## config.mk

```make
export PLATFORM = ihp-sg13g2
export DESIGN_NAME = car_motion_update_flat
export DESIGN_NICKNAME = d
export VERILOG_FILES = /design/src/rtl/car_motion_update_if.sv /design/src/rtl/car_motion_update.sv /design/src/flat_wrapper.sv
export SDC_FILE = /design/constraint.sdc
export NUM_CORES = 1
export LEC_CHECK = 0
export BUFFER_PORTS_ARGS = -buffer_cell sg13g2_buf_2
export CAP_MARGIN = 20
export CORE_MARGIN = 17
export CORE_UTILIZATION = 30
export CTS_CLUSTER_SIZE = 8
export DETAILED_ROUTE_END_ITERATION = 16
export GPL_ROUTABILITY_DRIVEN = 0
export GPL_TIMING_DRIVEN = 0
export HOLD_SLACK_MARGIN = 0.15
export PLACE_DENSITY = 0.53
export SLEW_MARGIN = 20
export SYNTH_ARGS = -nofsm -noshare
export SYNTH_HDL_FRONTEND = slang
export SYNTH_SLANG_ARGS = --single-unit
```

## constraint.sdc

```tcl
create_clock -name i_clk -period 2.91 [get_ports i_clk]
set_clock_uncertainty 0.15 [all_clocks]
set_input_delay 0.4365 -clock i_clk [delete_from_list [all_inputs] [get_ports i_clk]]
set_output_delay 0.4365 -clock i_clk [all_outputs]
set_load 0.01 [all_outputs]
```

## src/rtl/car_motion_update_if.sv

```systemverilog
// rtl/car_motion_update_if.sv - Frame, load, velocity and collision-result bundle for car_motion_update
interface car_motion_update_if #(
  parameter int X_WIDTH = 12,
  parameter int Y_WIDTH = 11,
  parameter int V_INT   = 4,
  parameter int V_FRAC  = 8
) ();
  logic                             i_frame_tick;
  logic                             i_load;
  logic signed [X_WIDTH-1:0]        i_load_x;
  logic signed [Y_WIDTH-1:0]        i_load_y;
  logic signed [V_INT+V_FRAC-1:0]   i_cmd_v_x;
  logic signed [V_INT+V_FRAC-1:0]   i_cmd_v_y;
  logic signed [V_INT+V_FRAC-1:0]   i_col_v_x;
  logic signed [V_INT+V_FRAC-1:0]   i_col_v_y;
  logic                             i_in_sand;
  logic                             i_in_rock;
  logic                             i_in_track0;
  logic                             i_in_track1;
  logic                             i_collision;
  logic signed [X_WIDTH-1:0]        o_x;
  logic signed [Y_WIDTH-1:0]        o_y;
  logic signed [V_INT+V_FRAC-1:0]   o_v_x;
  logic signed [V_INT+V_FRAC-1:0]   o_v_y;
  logic [3:0]                       o_lap_count;
  logic                             o_hit;
  logic                             o_busy;
  logic                             o_update_done;

  modport master (
    output i_frame_tick, i_load, i_load_x, i_load_y, i_cmd_v_x, i_cmd_v_y,
           i_col_v_x, i_col_v_y, i_in_sand, i_in_rock, i_in_track0, i_in_track1,
           i_collision,
    input  o_x, o_y, o_v_x, o_v_y, o_lap_count, o_hit, o_busy, o_update_done
  );

  modport slave (
    input  i_frame_tick, i_load, i_load_x, i_load_y, i_cmd_v_x, i_cmd_v_y,
           i_col_v_x, i_col_v_y, i_in_sand, i_in_rock, i_in_track0, i_in_track1,
           i_collision,
    output o_x, o_y, o_v_x, o_v_y, o_lap_count, o_hit, o_busy, o_update_done
  );
endinterface

```

## src/rtl/car_motion_update.sv

```systemverilog
// rtl/car_motion_update.sv - Per-frame car kinematics: friction, fixed-point integration, map clamp, lap count
module car_motion_update #(
  parameter int X_WIDTH = 12,
  parameter int Y_WIDTH = 11,
  parameter int V_INT   = 4,
  parameter int V_FRAC  = 8,
  parameter int X_MIN   = -780,
  parameter int X_MAX   = 780,
  parameter int Y_MIN   = -380,
  parameter int Y_MAX   = 380,
  parameter int START_X = 0,
  parameter int START_Y = -307,
  parameter int LAP_MAX = 15
) (
  input  logic                i_clk,
  input  logic                i_rst_n,
  car_motion_update_if.slave  bus
);
  localparam int XW       = X_WIDTH + V_FRAC;
  localparam int YW       = Y_WIDTH + V_FRAC;
  localparam int VW       = V_INT + V_FRAC;
  localparam int FRAC_ONE = 1 << V_FRAC;

  // Bounds carry one extra bit so the raw sum can be compared before truncation.
  localparam logic signed [XW:0]   X_HI  = (XW+1)'(X_MAX * FRAC_ONE);
  localparam logic signed [XW:0]   X_LO  = (XW+1)'(X_MIN * FRAC_ONE);
  localparam logic signed [YW:0]   Y_HI  = (YW+1)'(Y_MAX * FRAC_ONE);
  localparam logic signed [YW:0]   Y_LO  = (YW+1)'(Y_MIN * FRAC_ONE);
  localparam logic signed [XW-1:0] X_RST = XW'(START_X * FRAC_ONE);
  localparam logic signed [YW-1:0] Y_RST = YW'(START_Y * FRAC_ONE);
  localparam logic [3:0]           LAP_SAT = 4'(LAP_MAX);

  typedef enum logic [1:0] {IDLE, SETTLE, RESOLVE, MOVE} state_t;

  state_t                state;
  logic signed [XW-1:0]  pos_x;
  logic signed [YW-1:0]  pos_y;
  logic signed [VW-1:0]  v_x;
  logic signed [VW-1:0]  v_y;
  logic [3:0]            lap_count;
  logic                  hit;
  logic                  busy;
  logic                  update_done;
  logic                  checkpoint;
  logic                  prev_track0;

  logic signed [XW:0]    sum_x;
  logic signed [YW:0]    sum_y;
  logic signed [XW-1:0]  next_x;
  logic signed [YW-1:0]  next_y;
  logic signed [VW-1:0]  fric_x;
  logic signed [VW-1:0]  fric_y;
  logic                  lap_event;

  // Sand halves speed and dominates rock, which removes a quarter.
  function automatic logic signed [VW-1:0] apply_friction(
    input logic signed [VW-1:0] v,
    input logic                 sand,
    input logic                 rock
  );
    logic signed [VW-1:0] r;
    if (sand)      r = v >>> 1;
    else if (rock) r = v - (v >>> 2);
    else           r = v;
    return r;
  endfunction

  assign fric_x    = apply_friction(bus.i_col_v_x, bus.i_in_sand, bus.i_in_rock);
  assign fric_y    = apply_friction(bus.i_col_v_y, bus.i_in_sand, bus.i_in_rock);
  assign lap_event = prev_track0 & bus.i_in_track1 & checkpoint;

  assign sum_x = (XW+1)'(pos_x) + (XW+1)'(v_x);
  assign sum_y = (YW+1)'(pos_y) + (YW+1)'(v_y);

  // Clamp the integrated position; a clamped axis lands exactly on the bound with no fraction.
  always_comb begin
    next_x = sum_x[XW-1:0];
    next_y = sum_y[YW-1:0];
    if (sum_x > X_HI)      next_x = X_HI[XW-1:0];
    else if (sum_x < X_LO) next_x = X_LO[XW-1:0];
    if (sum_y > Y_HI)      next_y = Y_HI[YW-1:0];
    else if (sum_y < Y_LO) next_y = Y_LO[YW-1:0];
  end

  // Update sequencer: command latch, collision settle, resolve/friction/laps, position commit.
  always_ff @(posedge i_clk or negedge i_rst_n) begin
    if (!i_rst_n) begin
      state       <= IDLE;
      pos_x       <= X_RST;
      pos_y       <= Y_RST;
      v_x         <= '0;
      v_y         <= '0;
      lap_count   <= '0;
      hit         <= 1'b0;
      busy        <= 1'b0;
      update_done <= 1'b0;
      checkpoint  <= 1'b0;
      prev_track0 <= 1'b0;
    end else begin
      update_done <= 1'b0;
      case (state)
        IDLE: begin
          if (bus.i_frame_tick) begin
            v_x   <= bus.i_cmd_v_x;
            v_y   <= bus.i_cmd_v_y;
            busy  <= 1'b1;
            state <= SETTLE;
          end else if (bus.i_load) begin
            pos_x <= {bus.i_load_x, {V_FRAC{1'b0}}};
            pos_y <= {bus.i_load_y, {V_FRAC{1'b0}}};
            v_x   <= '0;
            v_y   <= '0;
          end
        end
        SETTLE: begin
          state <= RESOLVE;
        end
        RESOLVE: begin
          v_x         <= fric_x;
          v_y         <= fric_y;
          hit         <= bus.i_collision;
          prev_track0 <= bus.i_in_track0;
          if (lap_event) begin
            if (lap_count != LAP_SAT) lap_count <= lap_count + 4'd1;
            checkpoint <= 1'b0;
          end else if (bus.i_in_rock) begin
            checkpoint <= 1'b1;
          end
          state <= MOVE;
        end
        MOVE: begin
          pos_x       <= next_x;
          pos_y       <= next_y;
          busy        <= 1'b0;
          update_done <= 1'b1;
          state       <= IDLE;
        end
        default: begin
          busy  <= 1'b0;
          state <= IDLE;
        end
      endcase
    end
  end

  assign bus.o_x           = pos_x[XW-1:V_FRAC];
  assign bus.o_y           = pos_y[YW-1:V_FRAC];
  assign bus.o_v_x         = v_x;
  assign bus.o_v_y         = v_y;
  assign bus.o_lap_count   = lap_count;
  assign bus.o_hit         = hit;
  assign bus.o_busy        = busy;
  assign bus.o_update_done = update_done;
endmodule
```

## src/flat_wrapper.sv

```systemverilog
// flat-port wrapper written by rule: the top's interface ports become plain ports
module car_motion_update_flat 
#(
  parameter int X_WIDTH = 12,
  parameter int Y_WIDTH = 11,
  parameter int V_INT   = 4,
  parameter int V_FRAC  = 8,
  parameter int X_MIN   = -780,
  parameter int X_MAX   = 780,
  parameter int Y_MIN   = -380,
  parameter int Y_MAX   = 380,
  parameter int START_X = 0,
  parameter int START_Y = -307,
  parameter int LAP_MAX = 15
)
  (i_clk, i_rst_n, bus_i_frame_tick, bus_i_load, bus_i_load_x, bus_i_load_y, bus_i_cmd_v_x, bus_i_cmd_v_y, bus_i_col_v_x, bus_i_col_v_y, bus_i_in_sand, bus_i_in_rock, bus_i_in_track0, bus_i_in_track1, bus_i_collision, bus_o_x, bus_o_y, bus_o_v_x, bus_o_v_y, bus_o_lap_count, bus_o_hit, bus_o_busy, bus_o_update_done);
  car_motion_update_if #(.X_WIDTH(X_WIDTH), .Y_WIDTH(Y_WIDTH), .V_INT(V_INT), .V_FRAC(V_FRAC)) bus_i ();
  input  logic i_clk;
  input  logic i_rst_n;
  input wire logic [$bits(bus_i.i_frame_tick)-1:0] bus_i_frame_tick;
  input wire logic [$bits(bus_i.i_load)-1:0] bus_i_load;
  input wire logic [$bits(bus_i.i_load_x)-1:0] bus_i_load_x;
  input wire logic [$bits(bus_i.i_load_y)-1:0] bus_i_load_y;
  input wire logic [$bits(bus_i.i_cmd_v_x)-1:0] bus_i_cmd_v_x;
  input wire logic [$bits(bus_i.i_cmd_v_y)-1:0] bus_i_cmd_v_y;
  input wire logic [$bits(bus_i.i_col_v_x)-1:0] bus_i_col_v_x;
  input wire logic [$bits(bus_i.i_col_v_y)-1:0] bus_i_col_v_y;
  input wire logic [$bits(bus_i.i_in_sand)-1:0] bus_i_in_sand;
  input wire logic [$bits(bus_i.i_in_rock)-1:0] bus_i_in_rock;
  input wire logic [$bits(bus_i.i_in_track0)-1:0] bus_i_in_track0;
  input wire logic [$bits(bus_i.i_in_track1)-1:0] bus_i_in_track1;
  input wire logic [$bits(bus_i.i_collision)-1:0] bus_i_collision;
  output wire logic [$bits(bus_i.o_x)-1:0] bus_o_x;
  output wire logic [$bits(bus_i.o_y)-1:0] bus_o_y;
  output wire logic [$bits(bus_i.o_v_x)-1:0] bus_o_v_x;
  output wire logic [$bits(bus_i.o_v_y)-1:0] bus_o_v_y;
  output wire logic [$bits(bus_i.o_lap_count)-1:0] bus_o_lap_count;
  output wire logic [$bits(bus_i.o_hit)-1:0] bus_o_hit;
  output wire logic [$bits(bus_i.o_busy)-1:0] bus_o_busy;
  output wire logic [$bits(bus_i.o_update_done)-1:0] bus_o_update_done;
  assign bus_i.i_frame_tick = bus_i_frame_tick;
  assign bus_i.i_load = bus_i_load;
  assign bus_i.i_load_x = bus_i_load_x;
  assign bus_i.i_load_y = bus_i_load_y;
  assign bus_i.i_cmd_v_x = bus_i_cmd_v_x;
  assign bus_i.i_cmd_v_y = bus_i_cmd_v_y;
  assign bus_i.i_col_v_x = bus_i_col_v_x;
  assign bus_i.i_col_v_y = bus_i_col_v_y;
  assign bus_i.i_in_sand = bus_i_in_sand;
  assign bus_i.i_in_rock = bus_i_in_rock;
  assign bus_i.i_in_track0 = bus_i_in_track0;
  assign bus_i.i_in_track1 = bus_i_in_track1;
  assign bus_i.i_collision = bus_i_collision;
  assign bus_o_x = bus_i.o_x;
  assign bus_o_y = bus_i.o_y;
  assign bus_o_v_x = bus_i.o_v_x;
  assign bus_o_v_y = bus_i.o_v_y;
  assign bus_o_lap_count = bus_i.o_lap_count;
  assign bus_o_hit = bus_i.o_hit;
  assign bus_o_busy = bus_i.o_busy;
  assign bus_o_update_done = bus_i.o_update_done;
  car_motion_update #(.X_WIDTH(X_WIDTH), .Y_WIDTH(Y_WIDTH), .V_INT(V_INT), .V_FRAC(V_FRAC), .X_MIN(X_MIN), .X_MAX(X_MAX), .Y_MIN(Y_MIN), .Y_MAX(Y_MAX), .START_X(START_X), .START_Y(START_Y), .LAP_MAX(LAP_MAX)) u_core (.i_clk(i_clk), .i_rst_n(i_rst_n), .bus(bus_i));
endmodule
```

Word level (Yosys, flattened, before mapping)
Cells that the tools add are included.
{ "op_classes": {"n_addsub": 5, "n_mul": 0, "div_mod_pow": 0, "order_cmp": 4, "n_eq_ne": 8, "shift": 0, "n_mux": 26, "bitwise_logic": 2, "n_reduce_logical": 9} }
{ "ops": {"columns": ["op", "count"], "rows": [
  ["2-to-1 mux 12 bit", 7],
  ["2-to-1 mux 20 bit", 4],
  ["2-to-1 mux 19 bit", 4],
  ["case mux 12 bit (2 select lines)", 2],
  ["case mux 20 bit (2 select lines)", 1],
  ["case mux 19 bit (2 select lines)", 1],
  ["subtractor 12 x 10 -> 12 bit", 2],
  ["adder 20 x 12 -> 21 bit", 1],
  ["greater-than comparator 21 x 19 -> 1 bit, second input constant", 1],
  ["< comparator 21 x 19 -> 1 bit, second input constant", 1],
  ["adder 19 x 12 -> 20 bit", 1],
  ["greater-than comparator 20 x 18 -> 1 bit, second input constant", 1],
  ["< comparator 20 x 18 -> 1 bit, second input constant", 1],
  ["case mux 2 bit (4 select lines)", 1],
  ["!= test 2 bit, second input constant", 3],
  ["AND reduction 2 bit", 3],
  ["AND reduction 3 bit", 2],
  ["nonzero test 2 bit", 3],
  ["adder 4 x 1 -> 4 bit, second input constant", 1],
  ["== test 2 bit, second input constant", 2],
  ["2-to-1 mux 1 bit", 4],
  ["!= test 4 bit, second input constant", 1],
  ["!= test 3 bit, second input constant", 1],
  ["AND 1 bit", 2],
  ["other kinds (4)", 4]
]} }
{ "totals": {"regBits": 74, "latch_bits": 0, "ram_bits": 0, "rom_bits": 0, "n_memories": 0} }

Logic depth before layout (Yosys ltp)
{ "logic_depth": {"ltp_word": 5, "ltp_mapped": 17} }

Worst setup path after synthesis
No wires, ideal clock.
{ "synth_timing": {"path_kind": "register to register", "startpoint": "register u_core.v_x[5], in the netlist u_core.bus.o_v_x[5]", "endpoint": "register u_core.pos_x[4]", "t_arrival_ns": 2.106, "t_required_ns": 2.643, "setup_slack_ns": 0.537, "path_stages_with_launch": 16, "synth_period_minus_slack_ns": 2.373, "cell_sequence": "dfrbpq_1 buf_4 a22oi_1 a221oi_1 buf_4 and3_1 and3_2 nor3_2 o21ai_1 xnor2_1 nor4_2 nor4_2 or4_1 buf_8 o21ai_1 a21o_1"} }
{ "synth_via": {"elab_chain_cells": 5, "elab_cells_between_ends": 6} }
{ "synth_lines": {"columns": ["item", "line", "source"], "rows": [
  ["start: declaration", "car_motion_update.sv:38", "logic signed [VW-1:0] v_x;"],
  ["start signal: assignment", "car_motion_update.sv:104", "v_x <= bus.i_cmd_v_x;"],
  ["start signal: assignment", "car_motion_update.sv:119", "v_x <= fric_x;"],
  ["adder 20 x 12 -> 21 bit *", "car_motion_update.sv:72", "assign sum_x = (XW+1)'(pos_x) + (XW+1)'(v_x);"],
  ["< comparator 21 x 19 -> 1 bit", "car_motion_update.sv:80", "else if (sum_x < X_LO) next_x = X_LO[XW-1:0];"],
  ["2-to-1 mux 20 bit", "car_motion_update.sv:80", null],
  ["2-to-1 mux 20 bit *", "car_motion_update.sv:79", "if (sum_x > X_HI) next_x = X_HI[XW-1:0];"],
  ["case mux 20 bit (2 select lines) *", "car_motion_update.sv:101", "case (state)"],
  ["end signal: assignment", "car_motion_update.sv:109", "pos_x <= {bus.i_load_x, {V_FRAC{1'b0}}};"],
  ["end signal: assignment", "car_motion_update.sv:132", "pos_x <= next_x;"],
  ["end: declaration", "car_motion_update.sv:36", "logic signed [XW-1:0] pos_x;"]
]} }
Every way passes the cells marked *; elsewhere a longest branch is shown, timed or not.
A chain may end at the register's enable or synchronous reset.

Final worst setup path
{ "layout_timing": {"startpoint": "register u_core.pos_x[5]", "endpoint": "register u_core.pos_x[4]"} }
{ "layout_via": {"elab_chain_cells": 5, "elab_cells_between_ends": 6} }
{ "layout_lines": {"columns": ["item", "line"], "rows": [
  ["adder 20 x 12 -> 21 bit *", "car_motion_update.sv:72"],
  ["< comparator 21 x 19 -> 1 bit", "car_motion_update.sv:80"],
  ["2-to-1 mux 20 bit", "car_motion_update.sv:80"],
  ["2-to-1 mux 20 bit *", "car_motion_update.sv:79"],
  ["case mux 20 bit (2 select lines) *", "car_motion_update.sv:101"]
]} }
Marks and branches as above.

==> metrics <==
outcome complete, but fails checks; failing checks max-fanout violations; synthesis-to-layout area growth 19.6%; Die W 257 µm; highest clock rate 363 MHz; Final Cycle Share 94.6%; layout net count 1545; Largest stage delay, worst path 260 ps; maxcap violations 0; port bufs 115; vias in the first global route 9322; via/cell ratio 6.36; Worst Path Buf+Inv 7; CTS sink count 74; final-report hold violation count 0; setup TNS 0 ps; layout cell share with drive strength beyond 1 16.1%; HP Class flop to flop; DRC Markers 0; cell mode on critical path buf_4; CP max stage cell or4_1; Power Density 486 nW/µm²; fin area 17900 µm²; # rows 58; Fill cells 3300; full die area 66200 µm²; initial antenna violation count 0; Worst EP arrival 2790 ps; Antenna Cells 0; Metal2 wire length 20.4 mm; flops & latches, synth 74; total area of sequential cells 3630 µm²; critical path endpoint category flop; drt first pass iters 5; maximum VDD drop 8.12 mV; first-pass GRT wire length 62.6 mm; global route total overflow 0; Initial Utilization 30.7%; max-slew violation count 0; CTS root buffer buf_8; Synth Net Count 1295; H-tree depth 4; yosys warns 1; CP required 2950 ps; slew margin rel. 87.3%; die height 257 µm; crit path max fanout 8; Wirelength per Cell 28.7 µm; clock latency on the worst-skew pair 300 ps; largest net degree at the start of global routing 17; WL final 42.1 mm; fin crit period 2750 ps; dpl cell area 16600 µm²; number of nets still failing antenna checks after routing 0; CTS tree done; Mapped Cells 1215; Vias 9349; clock slew seen by the registers of the worst setup and hold paths 30 ps; max-fanout violation count 1; area of the multi-input gates 9510 µm²; core area 48800 µm²; wire length on Metal3 20.5 mm; Slew @ Worst Pin 319 ps; WS Path Type flop to flop; Mean Syn Cell Area 12.3 µm²; Setup crit start kind flop; Netlist cell types 37; Max clock buf depth 2; leak pwr 2010 nW; Seq/Total Area, Yosys 24.2%; DR iter-0 viols 476; Metal4 routed WL 1.20 mm; GRT Util Overall 8.20%; Mapped Area 15000 µm²; CP top delay family compound AO/OA/AOI/OAI gates; Tap Cells 0; I/O Pins 134; Inserted Clock Buffers 17; DP HPWL 34.0 mm; cells along the critical path buf_4, buf_4, a22oi_1, a221oi_1, buf_4, buf_4, a21o_1, a21oi_2, and3_1, buf_4, o21ai_1, nand3_1, a221oi_1, a221oi_1, or4_1, buf_8, buf_8, o21ai_1, a21o_1; # setup viols final 0
-- layout by cell type (no fill, tap or decap), drive strengths merged, types with 19 or more instances in the layout --
cell,n
nor4,26
nand2b,25
a221oi,27
nor2,102
nand2,100
xnor2,52
or2,20
o21ai,125
xor2,24
nand3,72
nand4,20
a21oi,109
nor3,29
and2,25
a22oi,31
dfrbpq,74
inv,70
a21o,40
mux2,25
and3,19
buf,401
-- per-layer routing --
layer,share of wire [%],GRT usage (%)
Metal3,49,14.5
Metal5,0,0
Metal4,2.9,0.0457
Metal2,48,18.6
-- flip-flops by register name, indices dropped and copies added, names as in the netlist --
register,flops
u_core.state,2
u_core.bus.o_hit,1
u_core.bus.o_v_y,12
u_core.bus.o_update_done,1
u_core.bus.o_v_x,12
u_core.bus.o_lap_count,4
u_core.bus.o_busy,1
u_core.prev_track0,1
u_core.checkpoint,1
u_core.pos_x,20
u_core.pos_y,19
-- worst register-to-register path: cells and delay by family (launching register included) --
kind	cells	stage delay (ps)
AOI/OAI and AO/OA	9	1130
buffers and inverters	7	690
and+or+nand+nor	3	500
DFF	1	170
-- kinds of logic after synthesis --
kind of cell           after synthesis  share of synthesized area [%]
flip-flops                          74                           24.2
buffers and inverters              219                           12.8
multiplexers                        25                           3.03
XOR/XNOR                            76                           7.37
AND/OR/NAND/NOR                    489                           30.1
AO/OA/AOI/OAI                      332                           22.5
-- power by group --
part / internal, W / total [W] / switching [W]
Clock: 0.000829 / 0.00123 / 0.000398
Sequential: 0.00202 / 0.00223 / 0.000205
Combinational: 0.00228 / 0.00524 / 0.00295
-- synthesized netlist by cell type --
| master | instances | area [µm²] |
|---|---|---|
| nor3_2 | 5 | 81.6 |
| nand3_1 | 72 | 653 |
| and4_1 | 13 | 189 |
| a21oi_1 | 108 | 980 |
| inv_1 | 63 | 343 |
| a21oi_2 | 1 | 14.5 |
| and3_1 | 18 | 229 |
| xor2_1 | 24 | 348 |
| a21o_1 | 40 | 508 |
| buf_2 | 15 | 136 |
| inv_2 | 1 | 7.26 |
| or2_2 | 3 | 32.7 |
| dfrbpq_1 | 74 | 3630 |
| nor4_1 | 22 | 240 |
| nor4_2 | 4 | 87.1 |
| nand4_1 | 20 | 218 |
| a22oi_1 | 31 | 336 |
| nor2_1 | 102 | 740 |
| or4_1 | 6 | 87.1 |
| o21ai_1 | 125 | 1130 |
| or2_1 | 17 | 154 |
| nor2b_1 | 9 | 81.6 |
| and3_2 | 1 | 12.7 |
| nand3b_1 | 14 | 178 |
| xnor2_1 | 52 | 755 |
| buf_8 | 19 | 448 |
| a221oi_1 | 27 | 392 |
| mux2_1 | 25 | 454 |
| buf_4 | 15 | 218 |
| nand2_1 | 99 | 719 |
| nor3_1 | 24 | 218 |
| nor2b_2 | 1 | 12.7 |
| buf_1 | 106 | 769 |
| nand2_2 | 1 | 10.9 |
| nand2b_1 | 25 | 227 |
| or3_1 | 8 | 102 |
| and2_1 | 25 | 227 |
-- final cells by class --
| cell class | instances | area share, % |
|---|---|---|
| buffer | 153 | 8.73 |
| clock buffer | 17 | 4.19 |
| clock inverter | 6 | 0.182 |
| inverter | 64 | 1.96 |
| multi-input combinational | 922 | 53.1 |
| sequential | 74 | 20.3 |
| timing repair buffer | 233 | 11.6 |
-- timing repair --
| item | in CTS | in global routing |
|---|---|---|
| hold endpoints to repair | 2 | 0 |
| setup buffers | 11 | 30 |
| pin swaps | 8 | 31 |
| endpoints found under the setup margin | 28 | 32 |
| hold buffers | 2 | 0 |
| gates resized for setup | 15 | 36 |
-- path summary, 6_finish.rpt --
path	from	end	slack, ps	cells past startpoint
min in group asynchronous	i_rst_n	u_core.pos_x[4]	440	2
min reg2reg	u_core.bus.o_hit	u_core.bus.o_hit	170	1
max	u_core.pos_x[5]	u_core.pos_x[4]	160	19
max reg2reg	u_core.pos_x[5]	u_core.pos_x[4]	160	19
min	u_core.bus.o_hit	u_core.bus.o_hit	170	1
max in group asynchronous	i_rst_n	u_core.pos_y[17]	1600	4
-- metrics by stage --
step | total power (W) | cells | utilization [%] | setup slack, ps | hold slack, ps
after global routing | 0.00932 | 1469 | 36.7 | -34.7 | 153
final | 0.00870 | 1469 | 36.7 | 156 | 169
after detailed placement | 0.00706 | 1405 | 33.9 | -348 | 129
after floorplan | 0.00559 | 1215 | - | 537 | 110
after global placement | 0.00685 | 1330 | 32.8 | 200 | 125
after CTS | 0.00841 | 1441 | 35.9 | 21.2 | 153
(Power assumes the default switching activity.)
